<file path="src/rtl/serial_adder_if.sv">
// Operand/result handshake bundle for the bit-serial adder.
// The producer drives the master side; the adder sits on the slave side.
interface serial_adder_if #(
  parameter int unsigned WIDTH = 8
);
  logic             in_valid;
  logic             in_ready;
  logic [WIDTH-1:0] a;
  logic [WIDTH-1:0] b;
  logic             carry_in;
  logic             subtract;
  logic             out_valid;
  logic             out_ready;
  logic [WIDTH-1:0] sum;
  logic             carry_out;
  logic             overflow;

  modport master (
    output in_valid, a, b, carry_in, subtract, out_ready,
    input  in_ready, out_valid, sum, carry_out, overflow
  );

  modport slave (
    input  in_valid, a, b, carry_in, subtract, out_ready,
    output in_ready, out_valid, sum, carry_out, overflow
  );
endinterface

</file>
<file path="src/rtl/serial_adder.sv">
// Bit-serial adder/subtractor: one full-adder slice walks the operands LSB first,
// one bit per clock, then holds the result until the consumer takes it.
module serial_adder #(
  parameter int unsigned WIDTH = 8
) (
  input  logic           clk,
  input  logic           reset,
  serial_adder_if.slave  bus
);

  localparam int unsigned IDXW = $clog2(WIDTH) + 1;

  typedef enum logic [1:0] {
    IDLE = 2'd0,
    ADD  = 2'd1,
    DONE = 2'd2
  } state_t;

  state_t           state;
  state_t           state_next;
  logic [WIDTH-1:0] a_sh;
  logic [WIDTH-1:0] a_sh_next;
  logic [WIDTH-1:0] b_sh;
  logic [WIDTH-1:0] b_sh_next;
  logic [WIDTH-1:0] acc;
  logic [WIDTH-1:0] acc_next;
  logic [WIDTH-1:0] sum_q;
  logic [WIDTH-1:0] sum_next;
  logic             carry;
  logic             carry_next;
  logic [IDXW-1:0]  idx;
  logic [IDXW-1:0]  idx_next;
  logic             cout_q;
  logic             cout_next;
  logic             ovf_q;
  logic             ovf_next;
  logic             in_ready_q;
  logic             in_ready_next;
  logic             out_valid_q;
  logic             out_valid_next;

  logic             bit_sum_c;
  logic             bit_carry_c;
  logic             last_bit_c;

  // Single one-bit full-adder slice fed from the low end of the shift registers.
  always_comb begin
    bit_sum_c   = a_sh[0] ^ b_sh[0] ^ carry;
    bit_carry_c = (a_sh[0] & b_sh[0]) | (a_sh[0] & carry) | (b_sh[0] & carry);
    last_bit_c  = (idx == IDXW'(WIDTH - 1));
  end

  // Next-state and datapath update.
  always_comb begin
    state_next = state;
    a_sh_next  = a_sh;
    b_sh_next  = b_sh;
    acc_next   = acc;
    sum_next   = sum_q;
    carry_next = carry;
    idx_next   = idx;
    cout_next  = cout_q;
    ovf_next   = ovf_q;

    case (state)
      IDLE: begin
        if (bus.in_valid) begin
          // Subtract is a + ~b + 1, so invert b and force the initial carry.
          a_sh_next  = bus.a;
          b_sh_next  = bus.b ^ {WIDTH{bus.subtract}};
          carry_next = bus.subtract | bus.carry_in;
          idx_next   = '0;
          acc_next   = '0;
          state_next = ADD;
        end
      end

      ADD: begin
        a_sh_next            = a_sh >> 1;
        b_sh_next            = b_sh >> 1;
        acc_next             = acc >> 1;
        acc_next[WIDTH-1]    = bit_sum_c;
        carry_next           = bit_carry_c;
        idx_next             = idx + IDXW'(1);
        if (last_bit_c) begin
          // carry holds the carry into the MSB while the MSB is being processed.
          sum_next   = acc_next;
          cout_next  = bit_carry_c;
          ovf_next   = carry ^ bit_carry_c;
          state_next = DONE;
        end
      end

      DONE: begin
        if (bus.out_ready) begin
          state_next = IDLE;
        end
      end

      default: begin
        state_next = IDLE;
      end
    endcase

    in_ready_next  = (state_next == IDLE);
    out_valid_next = (state_next == DONE);
  end

  // State and datapath registers with synchronous reset.
  always_ff @(posedge clk) begin
    if (reset) begin
      state       <= IDLE;
      a_sh        <= '0;
      b_sh        <= '0;
      acc         <= '0;
      sum_q       <= '0;
      carry       <= 1'b0;
      idx         <= '0;
      cout_q      <= 1'b0;
      ovf_q       <= 1'b0;
      in_ready_q  <= 1'b1;
      out_valid_q <= 1'b0;
    end else begin
      state       <= state_next;
      a_sh        <= a_sh_next;
      b_sh        <= b_sh_next;
      acc         <= acc_next;
      sum_q       <= sum_next;
      carry       <= carry_next;
      idx         <= idx_next;
      cout_q      <= cout_next;
      ovf_q       <= ovf_next;
      in_ready_q  <= in_ready_next;
      out_valid_q <= out_valid_next;
    end
  end

  assign bus.in_ready  = in_ready_q;
  assign bus.out_valid = out_valid_q;
  assign bus.sum       = sum_q;
  assign bus.carry_out = cout_q;
  assign bus.overflow  = ovf_q;

endmodule
</file>
<file path="src/flat_wrapper.sv">
// flat-port wrapper written by rule: the top's interface ports become plain ports
module serial_adder_flat 
#(
  parameter int unsigned WIDTH = 8
)
  (clk, reset, bus_in_valid, bus_a, bus_b, bus_carry_in, bus_subtract, bus_out_ready, bus_in_ready, bus_out_valid, bus_sum, bus_carry_out, bus_overflow);
  serial_adder_if #(.WIDTH(WIDTH)) bus_i ();
  input  logic clk;
  input  logic reset;
  input wire logic [$bits(bus_i.in_valid)-1:0] bus_in_valid;
  input wire logic [$bits(bus_i.a)-1:0] bus_a;
  input wire logic [$bits(bus_i.b)-1:0] bus_b;
  input wire logic [$bits(bus_i.carry_in)-1:0] bus_carry_in;
  input wire logic [$bits(bus_i.subtract)-1:0] bus_subtract;
  input wire logic [$bits(bus_i.out_ready)-1:0] bus_out_ready;
  output wire logic [$bits(bus_i.in_ready)-1:0] bus_in_ready;
  output wire logic [$bits(bus_i.out_valid)-1:0] bus_out_valid;
  output wire logic [$bits(bus_i.sum)-1:0] bus_sum;
  output wire logic [$bits(bus_i.carry_out)-1:0] bus_carry_out;
  output wire logic [$bits(bus_i.overflow)-1:0] bus_overflow;
  assign bus_i.in_valid = bus_in_valid;
  assign bus_i.a = bus_a;
  assign bus_i.b = bus_b;
  assign bus_i.carry_in = bus_carry_in;
  assign bus_i.subtract = bus_subtract;
  assign bus_i.out_ready = bus_out_ready;
  assign bus_in_ready = bus_i.in_ready;
  assign bus_out_valid = bus_i.out_valid;
  assign bus_sum = bus_i.sum;
  assign bus_carry_out = bus_i.carry_out;
  assign bus_overflow = bus_i.overflow;
  serial_adder #(.WIDTH(WIDTH)) u_core (.clk(clk), .reset(reset), .bus(bus_i));
endmodule
</file>
<file path="config.mk">
export PLATFORM = asap7
export DESIGN_NAME = serial_adder_flat
export DESIGN_NICKNAME = d
export VERILOG_FILES = /design/src/rtl/serial_adder_if.sv /design/src/rtl/serial_adder.sv /design/src/flat_wrapper.sv
export SDC_FILE = /design/constraint.sdc
export NUM_CORES = 1
export LEC_CHECK = 0
export BUFFER_PORTS_ARGS = -buffer_cell BUFx3_ASAP7_75t_R
export CAP_MARGIN = 5
export CELL_PAD_IN_SITES_DETAIL_PLACEMENT = 1
export CELL_PAD_IN_SITES_GLOBAL_PLACEMENT = 1
export CORE_UTILIZATION = 49
export CORNER = BC
export DETAILED_ROUTE_END_ITERATION = 12
export PLACE_DENSITY = 0.83
export SLEW_MARGIN = 20
export SYNTH_ARGS = -nofsm -noshare
export SYNTH_HDL_FRONTEND = slang
export SYNTH_SLANG_ARGS = --single-unit
</file>
<file path="constraint.sdc">
# times in ps, capacitances in fF
create_clock -name clk -period 280 [get_ports clk]
set_clock_uncertainty 15 [all_clocks]
set_input_delay 14 -clock clk [delete_from_list [all_inputs] [get_ports clk]]
set_output_delay 14 -clock clk [all_outputs]
set_load 5 [all_outputs]
</file>
==> results.cfg, run 1 <==
[cts]
clkSinkCount = 41
htreeDepth = 2
insertion_delay_ps = 41
postCtsSetupRepairBufs = 0
cts.path.max_buffers = 2
cts_tree = built
path_clk_slew_ps = 30
hold_buffers = 51
cts_root_buf = BUFx2
cts_buffers = 5
cts-resized-gates = 0

[setup_path]
cp.required_ps = 297
timing.rr.start = u_core.carry
crit_buf_inv = 1
cp.arrival_ps = 223
worstPathCellList = INVx1 -> FAx1 -> OR5x1 -> OA21x2 -> NOR2x1
cp.depth = 5
max_stage_delay_ps = 58
crit_type = register to register
startpoint_type = register
rr_endpoint = u_core.bus.sum[7]
reg2reg_slack_ps = 74
reg2regPathDepth = 5
startpoint = u_core.carry
cp_max_fo = 3
crit_slowest_cell = FAx1
end_kind = register
crit_family = adder cells
cp-endpoint = u_core.bus.sum[7]

[timing]
finalMaxSlewViolations = 0
hold_viol_final = 0
whs_ps = 1.109
post-route-period-util_pct = 73.64
period_minus_slack_ps = 206.2
slew_headroom_pct = 63.72
fmax_ghz = 4.850
worstMarginPinSlew_ps = 116.1
setup_violations = 0
tns_ps = 0
setup_ws_ps = 73.81
rsz0062_at_grt = no

[routing]
dr.pass1.iters = 4
first_iter_violations = 75
wl_m4_um = 69
viasPerCell = 6.770
remaining_drc_errors = 0
wl_m3_um = 402
avgRoutedWirePerCell_um = 2.263
ant_nets = 0
vias = 2241
m2_length_um = 254
routed_wl_um = 749

[power]
power_density_nw_per_um2 = 12590
totalPowerFinal_mw = 0.4514
leakagePower_nw = 21.55
ir_drop_v = 0.002714

[logic_synthesis]
syn-num-nets = 221
synth_ff_type = DFFHQNx1
ys_types = 26
netlist_instances = 198
async_flop_share_pct = 0
synth.avg_cell_area_um2 = 0.1426
yosysWarnings = 1
synth_area_um2 = 28.24
ys_ff_latch = 41
ys_seq_area_share_pct = 42.33

[cells_and_area]
nNetsFinal = 299
layout-drive-gt1-share_pct = 50.90
final_core_util_pct = 65.08
final_cells = 331
fillers = 420
finalInstanceArea_um2 = 35.87
diodes = 0
areaGrowthSynthToFinish_pct = 27.00

[placed_design]
dp_slack_ps = 82.70
io_buffer_count = 33
gp_congestion = 0.4959
dpl_cell_area_um2 = 31.52
placed_cells = 272
hpwl_um = 378.8

[global_route]
grt_max_degree = 24
track_usage_pct = 10.66
grt-ovfl-total = 0
grt_pass1_vias = 2231
grt_pass1_wl_um = 1175

[die]
io_pins = 34
start_util_pct = 51.24
die_area_um2 = 91.99
coreArea_um2 = 55.11
die_x_um = 9.591
die_h_um = 9.591
num_rows = 27

[min_path]
hold_path.class = input port to register

[flow_run]
maxCapViolations = 0

[run_status]
status = finished, final reports clean
-- placed cells by master, fill, tap and decap left out, drive strengths merged --
cell    instances
OR2             2
OA21            3
OAI22          10
AO221           7
NOR2           15
DFFHQN         41
AOI21           9
OA211          12
OR4             2
AND3            2
OA222           7
AND2           10
NAND2          14
XNOR2          10
BUF            92
FA              1
OR5             1
AO21            9
INV            24
OR3             5
AND5            1
-- worst reg2reg max path: stages (launching register included) --
cell and delay, ps:
DFFHQNx1 48, INVx1 16, FAx1 58, OR5x1 38
OA21x2 15, NOR2x1 7
-- synth_stat cells (2+ instances only) --
cell | number | area (um^2)
DFFHQNx1 | 41 | 11.96
INVx1 | 22 | 0.9623
NOR2x1 | 14 | 1.225
NAND2x1 | 13 | 1.137
OA211x2 | 12 | 1.400
AND2x2 | 10 | 0.8748
OAI22x1 | 10 | 1.458
XNOR2x2 | 10 | 1.604
AO21x1 | 9 | 0.7873
AOI21x1 | 9 | 1.050
BUFx2 | 9 | 0.6561
AO221x1 | 7 | 1.021
OA222x2 | 7 | 1.225
OR3x1 | 5 | 0.4374
BUFx6f | 3 | 0.4374
OA21x2 | 3 | 0.3062
AND3x1 | 2 | 0.1750
BUFx3 | 2 | 0.1750
OR2x2 | 2 | 0.1750
OR4x1 | 2 | 0.2041
-- state kept, by name, indices dropped and copies added (netlist names) --
name                  flops
u_core.bus.sum            8
u_core.bus.carry_out      1
u_core.idx                4
u_core.bus.in_ready       1
u_core.a_sh               8
u_core.carry              1
u_core.state              2
u_core.acc                7
u_core.b_sh               8
u_core.bus.overflow       1
-- cells by family after synthesis --
family / after synthesis / synth area share [%]
AOI/OAI and AO/OA: 57 / 25.66
and+or+nand+nor: 52 / 17.45
xor gates and xnor gates: 10 / 5.679
DFF: 41 / 42.33
buffers and inverters: 37 / 8.157
adders and majority gates: 1 / 0.7228
-- layout make-up --
cell class | count | area, um^2 | area share (%)
multi-input cells | 120 | 13.98 | 38.98
flip-flops and latches | 41 | 11.96 | 33.33
repair buffers | 85 | 6.692 | 18.66
well taps | 54 | 1.575 | 4.390
inverters | 23 | 1.035 | 2.886
clock buffers | 7 | 0.5540 | 1.545
clock inverters | 1 | 0.07290 | 0.2033
-- metal layers --
layer  global-route usage [%]  vias to the layer above  share of wire, %
M1                          -                      841                 -
M2                      22.19                     1216                34
M3                      23.62                      157                54
M4                      2.965                       27               9.2
M5                      2.525                        0               2.8
M6                          0                        0                 0
M7                          0                        -                 0
-- power by group --
part           switching, mW  leakage [nW]  internal (mW)
Combinational         0.0442          14.5         0.0500
Clock                 0.0776         0.397         0.0394
Sequential           0.00885          6.67          0.231
-- worst min path at each step --
stage	start	to	depth (start not counted)
after floorplan	bus_in_valid	u_core.a_sh[0]	2
after global placement	bus_a[0]	u_core.a_sh[0]	3
after detailed placement	bus_a[0]	u_core.a_sh[0]	3
after CTS	bus_b[7]	u_core.b_sh[7]	5
after global routing	bus_b[7]	u_core.b_sh[7]	5
final	bus_b[7]	u_core.b_sh[7]	5
Power figures use the tool's default switching activity.
==> run 2: changes to the inputs <==
Settings changed: CORE_UTILIZATION 49 to 41, PLACE_DENSITY 0.83 to 0.74.
Clock period 280 ps to 170 ps, I/O delays scaled along.
==> results.cfg, run 2 (same netlist as run 1, synthesis figures left out) <==
[power]
power_density_nw_per_um2 = 22700
pwr-share-comb_pct = 19.5
clkPwrFrac_pct = 36.8
swShare_pct = 23.87
ir_drop_v = 0.005773
totalPowerFinal_mw = 0.9021
leakagePower_nw = 25.50
p_switching_mw = 0.2153
seqPwrFrac_pct = 43.7
internal_power_mw = 0.6867

[die]
die_h_um = 10.30
start_util_pct = 42.20
die_x_um = 10.30
num_rows = 30
die_area_um2 = 106.1
coreArea_um2 = 66.92
io_pins = 34

[cells_and_area]
layout-drive-gt1-share_pct = 57.28
areaGrowthSynthToFinish_pct = 40.68
final_common_cell = BUFx2
diodes = 0
nNetsFinal = 331
layout_common_cells = 63 x BUFx2, 56 x BUFx3, 40 x DFFHQNx1

[setup_path]
crit_family = flip-flops
timing.rr.start = u_core.a_sh[0]
startpoint = u_core.a_sh[0]
crit_type = register to register
crit_buf_inv = 1
worstPathCellList = INVx2 -> FAx1 -> OR5x1 -> OA21x2 -> NOR2x1
cp.arrival_ps = 193
max_stage_delay_ps = 46
cp.required_ps = 186
cp_max_fo = 2
startpoint_type = register
crit_slowest_cell = DFFHQNx1
end_kind = register
reg2reg_slack_ps = -8

[routing]
vias = 2165
routed_wl_um = 609
first_iter_violations = 55
remaining_drc_errors = 0
ant_nets = 0
avgRoutedWirePerCell_um = 1.650
viasPerCell = 5.867
dr.pass1.iters = 4

[placed_design]
hpwl_um = 364.9
gp_congestion = 0.5162
io_buffer_count = 33

[cts]
path_clk_slew_ps = 30
cts_buffers = 5
cts_tree = built
cts_root_buf = BUFx2
cts.path.max_buffers = 2
insertion_delay_ps = 41
clkSinkCount = 41
htreeDepth = 2

[timing]
rsz0062_at_grt = yes
whs_ps = 1.427
slew_headroom_pct = 65.78
period_minus_slack_ps = 177.6
finalMaxSlewViolations = 0
tns_ps = -7.567
worstMarginPinSlew_ps = 109.5
setup_ws_ps = -7.567
hold_viol_final = 0
post-route-period-util_pct = 104.5
fmax_ghz = 5.632
setup_violations = 1

[global_route]
grt-ovfl-total = 0
grt_pass1_vias = 2199
grt_max_degree = 24
track_usage_pct = 7.235
grt_pass1_wl_um = 1000

[flow_run]
maxCapViolations = 0

[min_path]
worstHoldStart = bus_a[0]
hold_path.class = input port to register

[run_status]
status = finished with violations
violations = negative setup slack
## run 2: changes by cell type in the layout (fill, tap and decap cells not counted)
| cell | delta |
|---|---|
| INVx1 | -3 |
| BUFx2 | +6 |
| BUFx24 | +2 |
| BUFx3 | +22 |
| INVx3 | -1 |
| BUFx6f | +4 |
| INVx2 | +3 |
| DFFHQNx2 | +1 |
| DFFHQNx1 | -1 |
| BUFx4f | -1 |
## run 2: metal layers
| layer | wire [um] | part of all wire [%] | GRT usage [%] | vias to the layer above |
|---|---|---|---|---|
| M1 | - | - | - | 905 |
| M4 | 41 | 6.7 | 2.695 | 23 |
| M6 | 0 | 0 | 0 | 0 |
| M5 | 28 | 4.6 | 2.648 | 0 |
| M7 | 0 | 0 | 0 | - |
| M3 | 304 | 50 | 14.87 | 80 |
| M2 | 235 | 39 | 14.93 | 1157 |
## run 2: power by group through the flow
stage | Clock [mW] | Combinational (mW) | Sequential [mW]
after floorplan | 0 | 0.102 | 0.405
after global placement | 0 | 0.136 | 0.407
after detailed placement | 0 | 0.137 | 0.407
after CTS | 0.336 | 0.169 | 0.393
after global routing | 0.345 | 0.183 | 0.395
final | 0.332 | 0.176 | 0.394
## run 2: worst paths after layout
kind / end / cells past startpoint
setup reg to reg: u_core.bus.sum[7] / 5
setup / recovery: u_core.bus.sum[7] / 5
hold reg to reg: u_core.a_sh[7] / 2
hold / removal: u_core.a_sh[0] / 6
## run 2: area by class of cell
cell class	count	area, um^2
Tap cell	60	1.750
Inverter	23	1.079
Sequential cell	41	11.97
Multi-Input combinational cell	120	13.98
Fill cell	495	27.19
Timing Repair Buffer	117	9.637
Clock buffer	8	1.312
## run 2: repair_timing
| item | CTS | global route |
|---|---|---|
| setup buffers | 2 | 5 |
| setup endpoints to repair | 2 | 8 |
| hold endpoints to repair | 22 | 0 |
| hold buffers | 57 | 0 |
| pin swaps | 1 | 3 |
| cloned | 0 | 0 |
| resized for setup | 0 | 2 |
## run 2: through the flow
step           cell area (um^2)  setup slack, ps  util (%)  std cells
5_1_grt                   39.73           -12.00     59.37        369
3_5_place_dp              33.62           -5.538     50.24        297
2_1_floorplan             28.27           -12.55         -        198
3_3_place_gp              33.62         -0.02394     50.24        297
6_report                  39.73           -7.567     59.37        369
4_1_cts                   39.26           -6.543     58.67        364
## run 2: worst reg2reg max path, stage by stage, from the launching register on
cell and delay (ps):
DFFHQNx1 46, INVx2 10, FAx1 40, OR5x1 35, OA21x2 15, NOR2x1 7
==> run 3: changes to the inputs <==
Settings changed: CORE_UTILIZATION 41 to 39, PLACE_DENSITY 0.74 to 0.71.
==> results.cfg, run 3 (same netlist as run 1, synthesis figures left out) <==
[cells_and_area]
final_cells = 356
areaGrowthSynthToFinish_pct = 38.21
layout-drive-gt1-share_pct = 55.44
diodes = 0
layout_common_cells = 50 x BUFx3, 48 x BUFx2, 40 x DFFHQNx1
final_common_cell = BUFx3
nNetsFinal = 316
final_core_util_pct = 55.00
fillers = 496

[cts]
cts_root_buf = BUFx2
htreeDepth = 2
path_clk_slew_ps = 29
hold_buffers = 43
cts_buffers = 5
cts.path.max_buffers = 2
clkSinkCount = 41
cts_tree = built
insertion_delay_ps = 40

[setup_path]
cp_max_fo = 2
cp.arrival_ps = 190
startpoint_type = register
crit_slowest_cell = DFFHQNx1
cp.required_ps = 187
crit_type = register to register
max_stage_delay_ps = 44
worstPathCellList = INVx2 -> FAx1 -> OR5x1 -> OA21x2 -> NOR2x1
crit_buf_inv = 1
crit_family = flip-flops
end_kind = register

[power]
ir_drop_v = 0.007533
leakagePower_nw = 25.54
power_density_nw_per_um2 = 22640

[timing]
fmax_ghz = 5.795
period_minus_slack_ps = 172.5
setup_violations = 1
slew_headroom_pct = 68.35
setup_ws_ps = -2.549
worstMarginPinSlew_ps = 101.3
post-route-period-util_pct = 101.5
tns_ps = -2.549
finalMaxSlewViolations = 0
hold_viol_final = 6
whs_ps = -34.04
rsz0062_at_grt = yes

[global_route]
gr-usage-m3_pct = 14.20
use_m2_pct = 14.06
grt_max_degree = 24
grt_pass1_wl_um = 958
busiest_layer = M3
grt_pass1_vias = 2194
track_usage_pct = 6.804
grt-ovfl-total = 0
use_m4_pct = 2.388

[routing]
routed_wl_um = 570
viasPerCell = 5.890
ant_nets = 0
remaining_drc_errors = 0
vias = 2097
first_iter_violations = 31
wl_m4_um = 37
wl_m3_um = 290
m2_length_um = 221
dr.pass1.iters = 4
avgRoutedWirePerCell_um = 1.601

[placed_design]
dp_slack_ps = -5.834
hpwl_um = 377.7
placed_cells = 301
gp_congestion = 0.5277
io_buffer_count = 33

[die]
die_x_um = 10.51
coreArea_um2 = 70.96
die_h_um = 10.51
num_rows = 31
io_pins = 34
start_util_pct = 39.80
die_area_um2 = 110.4

[run_status]
violations = negative hold slack, negative setup slack
status = finished with violations

[flow_run]
maxCapViolations = 0

[min_path]
hold_path.class = input port to register
[run 3: area by class of cell]
class	instances	area [um^2]	area share, %
multi-input cells	120	14.07	36.05
flip-flops and latches	41	11.97	30.67
well taps	62	1.808	4.632
repair buffers	102	8.821	22.60
inverters	23	1.094	2.802
clock buffers	8	1.268	3.250
[run 3: final timing paths]
path                                     start                end  slack, ps  depth (start not counted)
worst min register to register  u_core.a_sh[7]     u_core.a_sh[7]         35                          2
worst max register to register    u_core.carry  u_core.bus.sum[7]         -3                          5
worst min-delay path                     reset     u_core.b_sh[5]        -34                          2
worst max-delay path              u_core.carry  u_core.bus.sum[7]         -3                          5
[run 3: power breakdown]
part	internal, mW	switching [mW]	total, mW	leakage, nW
logic	0.0939	0.0712	0.165	17.7
registers	0.381	0.0125	0.394	6.72
clock network	0.198	0.127	0.325	1.13
[run 3: metal layers]
layer,vias to the layer above,part of all wire [%]
M2,1118,39
M1,875,-
M5,0,3.7
M6,0,0
M7,-,0
M4,23,6.5
M3,81,51
[run 3: metrics by stage]
| step | hold WS (ps) | total power [mW] | cell area [um^2] |
|---|---|---|---|
| after floorplan | -2.371 | 0.5070 | 28.27 |
| after global routing | -35.31 | 0.9038 | 39.03 |
| after global placement | 11.33 | 0.5434 | 33.85 |
| final | -34.04 | 0.8837 | 39.03 |
| after CTS | -34.27 | 0.8832 | 38.59 |
| after detailed placement | 11.43 | 0.5446 | 33.85 |
[run 3: repair_timing]
action | 4_1_cts | 5_1_grt
hold endpoints to repair | 20 | 6
setup buffers | 2 | 2
pin swaps | 1 | 0
resized for setup | 7 | 6
endpoints found under the setup margin | 2 | 24
